File: config.mk
export PLATFORM = ihp-sg13g2
export DESIGN_NAME = freq_period_monitor
export DESIGN_NICKNAME = d
export VERILOG_FILES = /design/src/rtl/freq_period_monitor.sv
export SDC_FILE = /design/constraint.sdc
export NUM_CORES = 1
export LEC_CHECK = 0
export ABC_CLOCK_PERIOD_IN_PS = 3150
export BUFFER_PORTS_ARGS = -buffer_cell sg13g2_buf_2
export CORE_UTILIZATION = 50
export DETAILED_ROUTE_END_ITERATION = 12
export HOLD_SLACK_MARGIN = 0.03
export PLACE_DENSITY = 0.78
export SLEW_MARGIN = 5
export SYNTH_ARGS = -nofsm -noshare
export SYNTH_HDL_FRONTEND = slang
export SYNTH_SLANG_ARGS = --single-unit
File: constraint.sdc
create_clock -name clk -period 3.15 [get_ports clk]
set_input_delay 0.1575 -clock clk [delete_from_list [all_inputs] [get_ports clk]]
set_output_delay 0.1575 -clock clk [all_outputs]
set_load 0.03 [all_outputs]
File: src/rtl/freq_period_monitor.sv
// freq_period_monitor: measures the period and high time of a square wave,
// averages both over a sliding window, and reports frequency stability and
// loss of input.
module freq_period_monitor #(
  parameter int COUNTER_WIDTH = 18,
  parameter int AVG_LOG2      = 2,
  parameter int THRESH_SHIFT  = 5,
  parameter int STABLE_CYCLES = 4,
  parameter int DEBOUNCE      = 2
) (
  input  logic                     clk,
  input  logic                     rst_n,
  input  logic                     signal_in,
  input  logic                     enable,
  output logic [COUNTER_WIDTH-1:0] period,
  output logic [COUNTER_WIDTH-1:0] high_time,
  output logic                     period_valid,
  output logic                     stable,
  output logic                     timeout
);

  localparam int DEPTH = 1 << AVG_LOG2;
  localparam int SW    = COUNTER_WIDTH + AVG_LOG2;
  localparam int FW    = AVG_LOG2 + 1;
  localparam int DBW   = $clog2(DEBOUNCE + 1);
  localparam int SCW   = $clog2(STABLE_CYCLES + 1);
  localparam logic [COUNTER_WIDTH-1:0] CNT_MAX = '1;
  localparam logic [COUNTER_WIDTH-1:0] CNT_ONE = {{(COUNTER_WIDTH-1){1'b0}}, 1'b1};

  logic                     filt;
  logic [DBW-1:0]           db_cnt;
  logic                     rise;
  logic                     fall;

  logic [COUNTER_WIDTH-1:0] cnt;
  logic                     armed;
  logic [COUNTER_WIDTH-1:0] h_cap;
  logic [COUNTER_WIDTH-1:0] win_p [DEPTH];
  logic [COUNTER_WIDTH-1:0] win_h [DEPTH];
  logic [AVG_LOG2-1:0]      wr_ptr;
  logic [FW-1:0]            fill;
  logic [SW-1:0]            sum_p;
  logic [SW-1:0]            sum_h;
  logic [SCW-1:0]           stable_cnt;
  logic [COUNTER_WIDTH-1:0] avg_p;
  logic [COUNTER_WIDTH-1:0] thresh;
  logic                     upd;

  logic                     full;
  logic                     push;
  logic                     at_target;
  logic                     in_range;
  logic [COUNTER_WIDTH-1:0] oldest_p;
  logic [COUNTER_WIDTH-1:0] oldest_h;
  logic [COUNTER_WIDTH-1:0] lo_bound;
  logic [COUNTER_WIDTH:0]   hi_bound;

  // The oldest window entry only leaves the sum once the window is full.
  assign full      = (fill == FW'(DEPTH));
  assign oldest_p  = full ? win_p[wr_ptr] : '0;
  assign oldest_h  = full ? win_h[wr_ptr] : '0;
  assign lo_bound  = (avg_p >= thresh) ? (avg_p - thresh) : '0;
  assign hi_bound  = {1'b0, avg_p} + {1'b0, thresh};
  assign in_range  = (cnt >= lo_bound) && ({1'b0, cnt} <= hi_bound);
  assign at_target = (stable_cnt == SCW'(STABLE_CYCLES));
  // An edge landing on the saturation cycle counts as a fresh first edge.
  assign push      = rst_n && enable && rise && armed && (cnt != CNT_MAX);

  // Deglitch: accept a new level only after it has held DEBOUNCE clocks;
  // keeps tracking through a soft clear so no false edge follows enable.
  always_ff @(posedge clk) begin
    if (!rst_n) begin
      filt   <= 1'b0;
      db_cnt <= '0;
      rise   <= 1'b0;
      fall   <= 1'b0;
    end else begin
      rise <= 1'b0;
      fall <= 1'b0;
      if (signal_in != filt) begin
        if (db_cnt == DBW'(DEBOUNCE - 1)) begin
          filt   <= signal_in;
          db_cnt <= '0;
          rise   <= signal_in;
          fall   <= ~signal_in;
        end else begin
          db_cnt <= db_cnt + 1'b1;
        end
      end else begin
        db_cnt <= '0;
      end
    end
  end

  // Sample windows; stale contents are masked by fill, so no reset needed.
  always_ff @(posedge clk) begin
    if (push) begin
      win_p[wr_ptr] <= cnt;
      win_h[wr_ptr] <= h_cap;
    end
  end

  // Measurement, averaging, stability tracking and timeout.
  always_ff @(posedge clk) begin
    if (!rst_n || !enable) begin
      cnt          <= '0;
      armed        <= 1'b0;
      h_cap        <= '0;
      wr_ptr       <= '0;
      fill         <= '0;
      sum_p        <= '0;
      sum_h        <= '0;
      stable_cnt   <= '0;
      avg_p        <= '0;
      thresh       <= '0;
      upd          <= 1'b0;
      period       <= '0;
      high_time    <= '0;
      period_valid <= 1'b0;
      stable       <= 1'b0;
      timeout      <= 1'b0;
    end else begin
      upd          <= 1'b0;
      period_valid <= 1'b0;

      if (upd) begin
        avg_p  <= COUNTER_WIDTH'(sum_p >> AVG_LOG2);
        thresh <= COUNTER_WIDTH'(sum_p >> (AVG_LOG2 + THRESH_SHIFT));
        stable <= at_target;
        if (at_target) begin
          period       <= COUNTER_WIDTH'(sum_p >> AVG_LOG2);
          high_time    <= COUNTER_WIDTH'(sum_h >> AVG_LOG2);
          period_valid <= 1'b1;
        end else begin
          period    <= '0;
          high_time <= '0;
        end
      end

      if (fall) begin
        h_cap <= cnt;
      end

      if (rise) begin
        cnt     <= CNT_ONE;
        armed   <= 1'b1;
        timeout <= 1'b0;
        if (push) begin
          sum_p  <= sum_p + SW'(cnt) - SW'(oldest_p);
          sum_h  <= sum_h + SW'(h_cap) - SW'(oldest_h);
          wr_ptr <= wr_ptr + 1'b1;
          upd    <= 1'b1;
          if (!full) begin
            fill <= fill + 1'b1;
          end else if (!in_range) begin
            stable_cnt <= '0;
          end else if (!at_target) begin
            stable_cnt <= stable_cnt + 1'b1;
          end
        end else if (armed) begin
          fill         <= '0;
          wr_ptr       <= '0;
          sum_p        <= '0;
          sum_h        <= '0;
          stable_cnt   <= '0;
          stable       <= 1'b0;
          period       <= '0;
          high_time    <= '0;
          period_valid <= 1'b0;
        end
      end else if (cnt != CNT_MAX) begin
        cnt <= cnt + 1'b1;
      end else if (armed) begin
        armed        <= 1'b0;
        timeout      <= 1'b1;
        fill         <= '0;
        wr_ptr       <= '0;
        sum_p        <= '0;
        sum_h        <= '0;
        stable_cnt   <= '0;
        stable       <= 1'b0;
        period       <= '0;
        high_time    <= '0;
        period_valid <= 1'b0;
      end
    end
  end

endmodule
==> results by group, run 1 <==
Status
  – Failing checks: setup timing
  – Status: finished with violations

Global route
  – Largest net degree at the start of global routing: 9
  – Antenna violations before repair: 0
  – Grt ovf: 0
  – Vias in the first global route: 17.8k
  – Tot GR Track Use: 11.2%
  – First-pass GRT wire length: 120 mm

Clocking
  – H-tree depth: 3
  – CTS buffer count: 46
  – Clock transition at the registers of the reported paths: 30 ps
  – Root Driver: buf_8
  – TritonCTS Sinks: 294
  – Max Root-Sink Buffers: 3
  – CTS tree: built
  – Clock Latency Late Sink: 320 ps

Power
  – Worst IR Drop VDD: 4620 µV
  – Total Power: 8.36 mW
  – PwrDens: 199 mW/mm²
  – Pleak: 1910 nW

Final layout
  – Area growth from synthesis to layout: 20.9%
  – Fillcell total: 3,491
  – Nets: 2,967
  – Seq. cell area: 0.0144 mm²
  – Share of post-route cells with drive strength above 1: 7.96%
  – Multi-input gate area: 0.0178 mm²
  – Ant. Diodes: 0
  – Finished Core Util: 61.2%

Critical path
  – RR Endpoint: sum_p[19]
  – Worst R2R Setup Slack: -710 ps
  – Crit Path Class: register to register
  – Critical path data arrival time: 4050 ps
  – Slowest cell on crit path: nand3_1
  – CP most frequent cell: buf_2
  – Critical path required time: 3340 ps
  – CP bufs+invs: 10
  – Top Family by Delay on Critical Path: simple AND/OR/NAND/NOR gates
  – CP startpoint kind: register
  – Crit-path max FO: 5
  – Crit end category: register
  – R2R cell count: 30
  – Worst stage delay on the critical path: 260 ps

Route
  – Vias/cell: 6.23
  – Wirelength per Cell: 26.3 µm
  – Initial DRC Count: 1,506
  – Antenna-violating nets left: 0
  – DR DRC count: 0
  – Drt pass-1 iters: 5
  – Routed WL: 78.1 mm
  – Vias: 18.5k

STA
  – Final Hold Vio Count: 0
  – WHS: 208 ps
  – Setup ws final: -708 ps
  – Worst slew pin tran: 581 ps
  – Endpoints failing setup: 17
  – Fmax: 0.259 GHz
  – Layout Skew: 10.8 ps
  – Pins over their fanout limit: 0
  – Min Clock Period, post-route: 3860 ps
  – Final Cycle Share: 122%
  – Max_slew headroom: 76.8%
  – TNS Setup: -6490 ps
  – Slew Viols, Final: 0
  – RSZ-0062 raised after global routing: true

Worst hold path
  – Hold Startpoint: enable
  – Hold Path Stages: 3
  – Min-Delay Endpoint: sum_p[16]
  – Hold Path Class: primary input to register

Die
  – FP Rows: 69
  – Starting Density: 50.7%
  – Die Height: 299 µm
  – Core area: 0.0687 mm²
  – # IOs: 43
  – Die width: 299 µm
  – Tap cells: 0
  – Die area: 0.0894 mm²

Placed design
  – Placer Congestion: 0.526
  – Pre-CTS WS: -544 ps
  – HPWL after detailed placement: 58.5 mm
  – Port bufs: 42

Logic synthesis
  – Ys Warns: 1
  – Synth Register Bits: 294
  – Post-synthesis cell type count: 37
  – Synthesized netlist cell count: 2,275
  – Register area share after synthesis: 41.4%
  – Synthesized area per cell: 15.3 µm²
  – Ys flop type: dfrbpq_1
  – Mapped cell area: 0.0348 mm²

Job
  – Max-Cap Viols: 0
## flip-flops by register name (all words and copies together), names as in the netlist, 3 cells and up, named ones only
name / flops
avg_p: 18
cnt: 18
fill: 3
h_cap: 18
high_time: 18
period: 18
stable_cnt: 3
sum_h: 20
sum_p: 20
win_h: 72
win_p: 72
## through the flow
| step | instance area [µm²] | std cells |
|---|---|---|
| global route | 42100 | 2965 |
| global placement | 38800 | 2808 |
| detailed placement | 38800 | 2808 |
| floorplan | 37000 | 2568 |
| CTS | 41900 | 2966 |
| finish | 42100 | 2965 |
## tightest hold or removal path: cells and delay by family
family,cells,cell delay (ps)
simple gates,2,260
buf+inv,1,60
## worst max-delay path by stage
stage	to	depth (start not counted)
final	sum_p[19]	30
after global routing	sum_p[18]	30
after CTS	sum_p[18]	29
after detailed placement	sum_h[16]	24
after global placement	sum_h[19]	24
after floorplan	sum_p[19]	27
## synth_stat cells, types with 2 or more instances
cell / number / area (µm²)
a21o_1: 30 / 381
a21oi_1: 134 / 1220
a21oi_2: 4 / 58.1
a221oi_1: 40 / 581
a22oi_1: 102 / 1110
and2_1: 31 / 281
and3_1: 7 / 88.9
and4_1: 9 / 131
buf_1: 226 / 1640
buf_2: 28 / 254
buf_4: 21 / 305
buf_8: 5 / 118
dfrbpq_1: 294 / 14400
inv_1: 87 / 474
mux2_1: 98 / 1780
mux4_1: 36 / 1370
nand2_1: 230 / 1670
nand2b_1: 81 / 735
nand3_1: 51 / 463
nand3b_1: 8 / 102
nand4_1: 20 / 218
nor2_1: 224 / 1630
nor2_2: 2 / 21.8
nor2b_1: 24 / 218
nor3_1: 44 / 399
nor3_2: 2 / 32.7
nor4_1: 26 / 283
nor4_2: 6 / 131
o21ai_1: 175 / 1590
or2_1: 35 / 318
or3_1: 6 / 76.2
or4_1: 8 / 116
xnor2_1: 133 / 1930
xor2_1: 45 / 653
## power breakdown
part           total, mW  switching (mW)  internal, mW
logic              0.116          0.0902        0.0255
registers           5.06         0.00190          5.06
clock network       3.19            1.14          2.05
## cells by family after synthesis
| family | count (synthesis) | synth area share (%) |
|---|---|---|
| AO/OA/AOI/OAI | 485 | 14.2 |
| XOR/XNOR | 178 | 7.42 |
| buffers and inverters | 369 | 8.16 |
| flip-flops | 294 | 41.4 |
| multiplexers | 134 | 9.05 |
| other | 1 | 0.0208 |
| AND/OR/NAND/NOR | 814 | 19.8 |
## routing by layer
metal	wire length, µm	track usage [%]	vias up
Metal3	31100	16.1	1055
Metal2	39600	28.3	8313
Metal5	55	0	-
Metal4	7320	1.54	22
Metal1	-	-	9090
## layout make-up
type                    count  area share (%)
tie cells                 294            5.07
flip-flops and latches    294            34.2
clock buffers              49            4.81
clock inverters             1          0.0172
repair buffers            628            12.4
multi-input cells        1611            42.3
inverters                  88            1.14
## repair_timing
action	in CTS	in global routing
hold buffers	2	0
endpoints found under the setup margin	15	22
gates resized for setup	42	32
pin swaps	85	78
endpoints found under the hold margin	4	0
setup buffers	115	33
## cell usage in the layout (no fill, tap or decap), types with 87 or more instances in the layout
cell      instances
o21ai_1         175
mux2_1           98
buf_1           496
inv_1            87
nor2_1          217
a22oi_1         102
a21oi_1         127
tiehi           294
buf_2            97
dfrbpq_1        290
nand2_1         229
xnor2_1         133
Note: power is estimated with default switching activity, not from simulation.
==> inputs of run 2 (changes only) <==
--- a/config.mk
+++ b/config.mk
@@ -5,12 +5,13 @@
 export SDC_FILE = /design/constraint.sdc
 export NUM_CORES = 1
 export LEC_CHECK = 0
+export ABC_AREA = 1
 export ABC_CLOCK_PERIOD_IN_PS = 3150
 export BUFFER_PORTS_ARGS = -buffer_cell sg13g2_buf_2
 export CORE_UTILIZATION = 50
 export DETAILED_ROUTE_END_ITERATION = 12
 export HOLD_SLACK_MARGIN = 0.03
-export PLACE_DENSITY = 0.78
+export PLACE_DENSITY = 0.79
 export SLEW_MARGIN = 5
 export SYNTH_ARGS = -nofsm -noshare
 export SYNTH_HDL_FRONTEND = slang
==> run 2 against run 1 <==
  * The run now ends clean
  * Global-route usage down 1.3 points
  * Non-clock buffer count down 385
  * Synthesized cell count up 0.31%
  * Area after synthesis down 9.5%
  * Cell area down 14%
  * Register-to-register slack better by 850 ps
  * First-iteration DRC count down 33%
  * Worst setup slack better by 850 ps
  * Die area down 8.4%
  * Total power down 0.37%
==> results by group, run 2 <==
Status
  – Status: completed

Power
  – PwrDens: 231 mW/mm² (+16%)
  – Total Power: 8.33 mW (-0.37%)
  – Pleak: 1830 nW (-4.4%)
  – Worst IR Drop VDD: 5080 µV (+9.8%)

Critical path
  – Crit end category: register
  – CP startpoint kind: register
  – Crit Path Class: register to register
  – R2R cell count: 27 (-10%)
  – Slowest cell on crit path: dfrbpq_2
  – CP bufs+invs: 2 (-8)
  – Crit-path max FO: 8 (+3)
  – Critical path required time: 3340 ps (about the same)
  – RR Endpoint: sum_p[19]
  – Worst R2R Setup Slack: 140 ps (+850 ps)
  – Critical path data arrival time: 3200 ps (-850 ps)
  – Worst stage delay on the critical path: 250 ps (about the same)
  – CP most frequent cell: nand3_1
  – Top Family by Delay on Critical Path: simple AND/OR/NAND/NOR gates

Job
  – Max-Cap Viols: 0 (unchanged)

Clocking
  – TritonCTS Sinks: 294 (unchanged)
  – CTS buffer count: 46 (unchanged)
  – Clock Latency Late Sink: 310 ps (about the same)
  – H-tree depth: 3 (unchanged)
  – Max Root-Sink Buffers: 3 (unchanged)
  – Clock transition at the registers of the reported paths: 30 ps (about the same)
  – Root Driver: buf_8
  – CTS tree: built

Logic synthesis
  – Top area cells in the synthesized netlist: dfrbpq_1, o21ai_1, nand2_1
  – Ys Warns: 1 (unchanged)
  – Synthesized area per cell: 13.8 µm² (-9.8%)
  – Synth area leader: dfrbpq_1
  – Synth cell count leaders: nand2_1, o21ai_1, dfrbpq_1, a21oi_1, inv_1
  – Mapped cell area: 0.0315 mm² (-9.5%)
  – Synthesized netlist cell count: 2,282 (+0.31%)
  – Register area share after synthesis: 45.7% (+4.3 points)
  – Count leader, synth: nand2_1
  – Synth top area share: 45.7% (+4.3 points)
  – Post-synthesis cell type count: 36 (-2.7%)
  – Ys flop type: dfrbpq_1
  – Synth Register Bits: 294 (unchanged)

Route
  – DR DRC count: 0 (unchanged)
  – Metal4 Wirelength: 3.58 mm (-51%)
  – Wirelength per Cell: 23.1 µm (-12%)
  – Routed WL: 62.2 mm (-20%)
  – Metal2 wire length: 33.8 mm (-15%)
  – Metal3 wire len: 24.7 mm (-21%)
  – Antenna-violating nets left: 0 (unchanged)
  – Vias: 15.8k (-14%)
  – Vias/cell: 5.89 (-5.4%)
  – Initial DRC Count: 1,004 (-33%)
  – Drt pass-1 iters: 4 (-1)

Global route
  – First-pass GRT wire length: 98.0 mm (-18%)
  – Largest net degree at the start of global routing: 9 (unchanged)
  – Grt ovf: 0 (unchanged)
  – Vias in the first global route: 15.2k (-15%)
  – Antenna violations before repair: 0 (unchanged)
  – Tot GR Track Use: 9.86% (-1.3 points)

Final layout
  – Final Cell Area: 0.0361 mm² (-14%)
  – Top flop regs: win_h (72), win_p (72)
  – Ant. Diodes: 0 (unchanged)
  – Most frequent cells in the layout: nand2_1, o21ai_1, tiehi, dfrbpq_1, a21oi_1
  – Fillcell total: 3,422 (-2.0%)
  – Area growth from synthesis to layout: 14.5%
  – Nets: 2,689 (-9.4%)
  – Finished Core Util: 57.8% (-3.5 points)
  – Most common library cell in the layout ignoring fill and taps: nand2_1
  – Share of post-route cells with drive strength above 1: 7.85% (-0.11 points)

Placed design
  – HPWL after detailed placement: 48.3 mm (-17%)
  – Post-DP Area: 0.0338 mm² (-13%)
  – Placer Congestion: 0.480 (-8.7%)
  – Port bufs: 42 (unchanged)

Die
  – Die area: 0.0818 mm² (-8.4%)
  – Starting Density: 50.4% (-0.24 points)
  – FP Rows: 66 (-4.3%)
  – Die width: 286 µm (-4.3%)
  – Core area: 0.0625 mm² (-9.1%)
  – Tap cells: 0 (unchanged)
  – Die Height: 286 µm (-4.3%)
  – # IOs: 43 (unchanged)

Worst hold path
  – Hold Path Class: primary input to register
  – Hold Startpoint: enable
  – Hold Path Stages: 3 (unchanged)
  – Min-Delay Endpoint: fill[1]

STA
  – Slew Viols, Final: 0 (unchanged)
  – Max_slew headroom: 81.0% (+4.2 points)
  – Layout Skew: 10.3 ps (-0.481 ps)
  – WHS: 154 ps (-54.0 ps)
  – Endpoints failing setup: 0 (-17)
  – RSZ-0062 raised after global routing: true
  – Min Clock Period, post-route: 3010 ps (-849 ps)
  – Final Hold Vio Count: 0 (unchanged)
  – Fmax: 0.332 GHz (+28%)
  – Pins over their fanout limit: 0 (unchanged)
  – Final Cycle Share: 95.5% (-27 points)
  – Worst slew pin tran: 476 ps (-105 ps)
run 2: logic make-up (layout without fill, tap and decap cells):
logic type / Yosys count / count (layout) / share of synthesized area (%)
xor+xnor: 72 / 72 / 3.32
other cells: 1 / 294 / 0.0230
simple gates: 919 / 919 / 23.7
compound gates: 629 / 629 / 18.5
flops: 294 / 294 / 45.7
buf+inv: 367 / 479 / 8.76
run 2: worst max path at each step:
stage / startpoint / endpoint / cells past startpoint
after floorplan: register / sum_p[19] / 27
after global placement: register / sum_h[19] / 33
after detailed placement: register / sum_h[19] / 32
after CTS: register / sum_h[19] / 32
after global routing: register / sum_h[16] / 32
final: register / sum_p[19] / 27
run 2: cell type report:
cell class	instances	area (µm²)	area share (%)
sequential	294	14400	39.9
multi-input combinational	1620	14400	39.8
tie	294	2130	5.91
timing repair buffer	243	2090	5.78
clock buffer	49	2030	5.61
inverter	186	1080	2.99
clock inverter	1	7.26	0.0201
run 2: timing repair:
action | 4_1_cts | 5_1_grt
hold endpoints to repair | 3 | 0
gates resized for setup | 0 | 23
setup endpoints to repair | 0 | 36
hold buffers | 2 | 0
setup buffers | 0 | 20
run 2: power breakdown:
part	switching (mW)	internal (mW)	total (mW)
clock	1.11	2.05	3.16
sequential	0.00313	5.00	5.00
combinational	0.126	0.0421	0.168
run 2: worst min-delay path: cells and delay by family:
family | cells | cell delay, ps
AND/OR/NAND/NOR | 1 | 150
buffers and inverters | 1 | 60
AO/OA/AOI/OAI | 1 | 60
run 2: layer usage:
metal,vias to the layer above,track usage [%],share of wire (%)
Metal5,-,0,0.15
Metal4,7,0.446,5.8
Metal3,511,14.4,40
Metal2,7110,25.7,54
Metal1,8208,-,-
run 2: stage by stage:
stage | cells | setup WS (ps) | TNS, ps
after floorplan | 2575 | 521 | 0
after global placement | 2615 | 190 | 0
after detailed placement | 2615 | 77.4 | 0
after CTS | 2667 | 55.8 | 0
after global routing | 2687 | -76.8 | -274
final | 2687 | 141 | 0
==> inputs of run 3 (changes only) <==
--- a/config.mk
+++ b/config.mk
@@ -8,10 +8,12 @@
 export ABC_AREA = 1
 export ABC_CLOCK_PERIOD_IN_PS = 3150
 export BUFFER_PORTS_ARGS = -buffer_cell sg13g2_buf_2
+export CORE_ASPECT_RATIO = 0.6
 export CORE_UTILIZATION = 50
 export DETAILED_ROUTE_END_ITERATION = 12
 export HOLD_SLACK_MARGIN = 0.03
 export PLACE_DENSITY = 0.79
+export RECOVER_POWER = 100
 export SLEW_MARGIN = 5
 export SYNTH_ARGS = -nofsm -noshare
 export SYNTH_HDL_FRONTEND = slang
==> run 3 against run 2 <==
  * Worst setup slack improved by 28 ps
  * Core utilization increased by 0.51 points
  * Die area increased by 0.70%
  * Fmax increased by 0.95%
  * Sequential power barely moved
  * Total power grew 3.3%
  * Critical path type unchanged
  * Largest power group unchanged
  * Highest routed layer unchanged
==> results by group, run 3 (same netlist as run 2, synthesis figures left out) <==
Die
  – Die area: 0.0824 mm² (+0.70%)
  – Core area: 0.0624 mm² (-0.23%)
  – Die Height: 229 µm (-20%)
  – Tap cells: 0 (unchanged)
  – Die width: 359 µm (+26%)
  – # IOs: 43 (unchanged)
  – Starting Density: 50.5% (+0.11 points)
  – FP Rows: 51 (-23%)

STA
  – Endpoints failing setup: 0 (unchanged)
  – Final Hold Vio Count: 0 (unchanged)
  – Layout Skew: 7.87 ps (-2.45 ps)
  – TNS Setup: 0 ps (unchanged)
  – Max_slew headroom: 81.7% (+0.65 points)
  – Setup ws final: 169 ps (+28.3 ps)
  – RSZ-0062 raised after global routing: true
  – Pins over their fanout limit: 0 (unchanged)
  – Fmax: 0.336 GHz (+0.95%)
  – Worst slew pin tran: 460 ps (-16.2 ps)
  – Min Clock Period, post-route: 2980 ps (-28.3 ps)
  – Slew Viols, Final: 0 (unchanged)
  – Final Cycle Share: 94.6% (-0.90 points)

Final layout
  – Nets: 2,706 (+0.63%)
  – Most frequent cells in the layout: nand2_1, o21ai_1, tiehi, dfrbpq_1, a21oi_1
  – Share of post-route cells with drive strength above 1: 6.07% (-1.8 points)
  – Ant. Diodes: 0 (unchanged)
  – Multi-input gate area: 0.0144 mm² (+0.37%)
  – Fillcell total: 3,377 (-1.3%)
  – Area growth from synthesis to layout: 15.3%
  – Most common library cell in the layout ignoring fill and taps: nand2_1
  – Seq. cell area: 0.0144 mm² (about the same)
  – Top flop regs: win_h (72), win_p (72)

Route
  – Initial DRC Count: 956 (-4.8%)
  – DR DRC count: 0 (unchanged)
  – Wirelength per Cell: 24.2 µm (+4.5%)
  – Vias: 16.0k (+0.85%)
  – Antenna-violating nets left: 0 (unchanged)
  – Vias/cell: 5.91 (+0.21%)
  – Drt pass-1 iters: 6 (+2)
  – Routed WL: 65.4 mm (+5.1%)

Placed design
  – Pre-CTS WS: 3.27 ps (-74.1 ps)
  – Port bufs: 42 (unchanged)
  – HPWL after detailed placement: 51.0 mm (+5.5%)
  – Placer Congestion: 0.484 (+0.81%)

Power
  – Pleak: 1810 nW (-0.96%)
  – PwrDens: 237 mW/mm² (+2.6%)
  – Worst IR Drop VDD: 6250 µV (+23%)

Status
  – Status: completed

Critical path
  – Top Family by Delay on Critical Path: simple AND/OR/NAND/NOR gates
  – R2R cell count: 33 (+22%)
  – Crit end category: register
  – RR Endpoint: sum_h[16]
  – CP startpoint kind: register
  – CP most frequent cell: nand2_2
  – Slowest cell on crit path: dfrbpq_2
  – Crit-path max FO: 8 (unchanged)
  – Critical path data arrival time: 3120 ps (-80 ps)
  – CP bufs+invs: 3 (+1)
  – Worst R2R Setup Slack: 170 ps (+30 ps)
  – Crit Path Class: register to register
  – Critical path required time: 3290 ps (-50 ps)
  – Levels on crit path: 33 (+22%)
  – Worst stage delay on the critical path: 270 ps (+20 ps)

Clocking
  – CTS buffer count: 46 (unchanged)
  – H-tree depth: 3 (unchanged)
  – Root Driver: buf_16
  – Clock transition at the registers of the reported paths: 30 ps (about the same)
  – Clock Latency Late Sink: 270 ps (-40 ps)
  – TritonCTS Sinks: 294 (unchanged)
  – CTS tree: built
  – Max Root-Sink Buffers: 3 (unchanged)

Global route
  – Tot GR Track Use: 10.1% (+0.25 points)
  – First-pass GRT wire length: 100 mm (+2.2%)
  – Grt ovf: 0 (unchanged)
  – Vias in the first global route: 15.4k (+1.6%)
  – Antenna violations before repair: 0 (unchanged)
  – Largest net degree at the start of global routing: 9 (unchanged)

Worst hold path
  – Min-Delay Endpoint: sum_p[4]
  – Hold Path Stages: 3 (unchanged)
  – Hold Path Class: primary input to register
  – Hold Startpoint: enable

Job
  – Max-Cap Viols: 0 (unchanged)
[run 3: cell count changes in the layout (fill, tap and decap cells not counted), sizes merged]
cell,previous run,this run
buf,290,307
[run 3: per-layer routing]
layer / track usage [%] / vias up / wire length, µm
Metal5: 0 / - / 25
Metal2: 22.6 / 7311 / 31600
Metal3: 18.0 / 420 / 31400
Metal1: - / 8235 / -
Metal4: 0.240 / 4 / 2300
[run 3: repair_timing]
action	CTS	global route
gates resized for setup	1	36
pin swaps	0	18
setup buffers	0	32
hold endpoints to repair	2	0
hold buffers	2	0
setup endpoints to repair	1	12
[run 3: metrics by stage]
step	total power, mW	cell area (µm²)	util, %	hold slack (ps)	instances
3_3_place_gp	5.19	33800	54.1	272	2618
3_5_place_dp	5.19	33800	54.2	275	2620
4_1_cts	8.60	36000	57.8	155	2672
2_1_floorplan	5.16	33600	-	237	2575
6_report	8.60	36300	58.3	202	2704
5_1_grt	8.78	36300	58.3	203	2704
[run 3: tightest hold or removal path, delay by kind of cell]
kind	cells	cell delay, ps
AOI/OAI and AO/OA	1	60
and+or+nand+nor	1	160
buffers and inverters	1	60
[run 3: worst max path at each step]
| stage | start | end |
|---|---|---|
| after global routing | register | sum_h[16] |
| after floorplan | register | sum_p[19] |
| after CTS | register | sum_h[19] |
| after detailed placement | register | sum_h[19] |
| final | register | sum_h[16] |
| after global placement | avg_p[6] | stable_cnt[2] |
[run 3: final cells by class]
type                    instances  share of cell area (%)
flip-flops and latches        294                    39.7
clock buffers                  49                    6.12
clock inverters                 1                  0.0200
repair buffers                260                    5.70
multi-input cells            1620                    39.7
inverters                     186                    2.97
tie cells                     294                    5.87
[run 3: power by group]
part / total [mW] / switching, mW / internal [mW]
Combinational: 0.173 / 0.131 / 0.0419
Clock: 3.43 / 1.16 / 2.26
Sequential: 5.00 / 0.00305 / 5.00
Total: 8.60 / 1.30 / 7.31
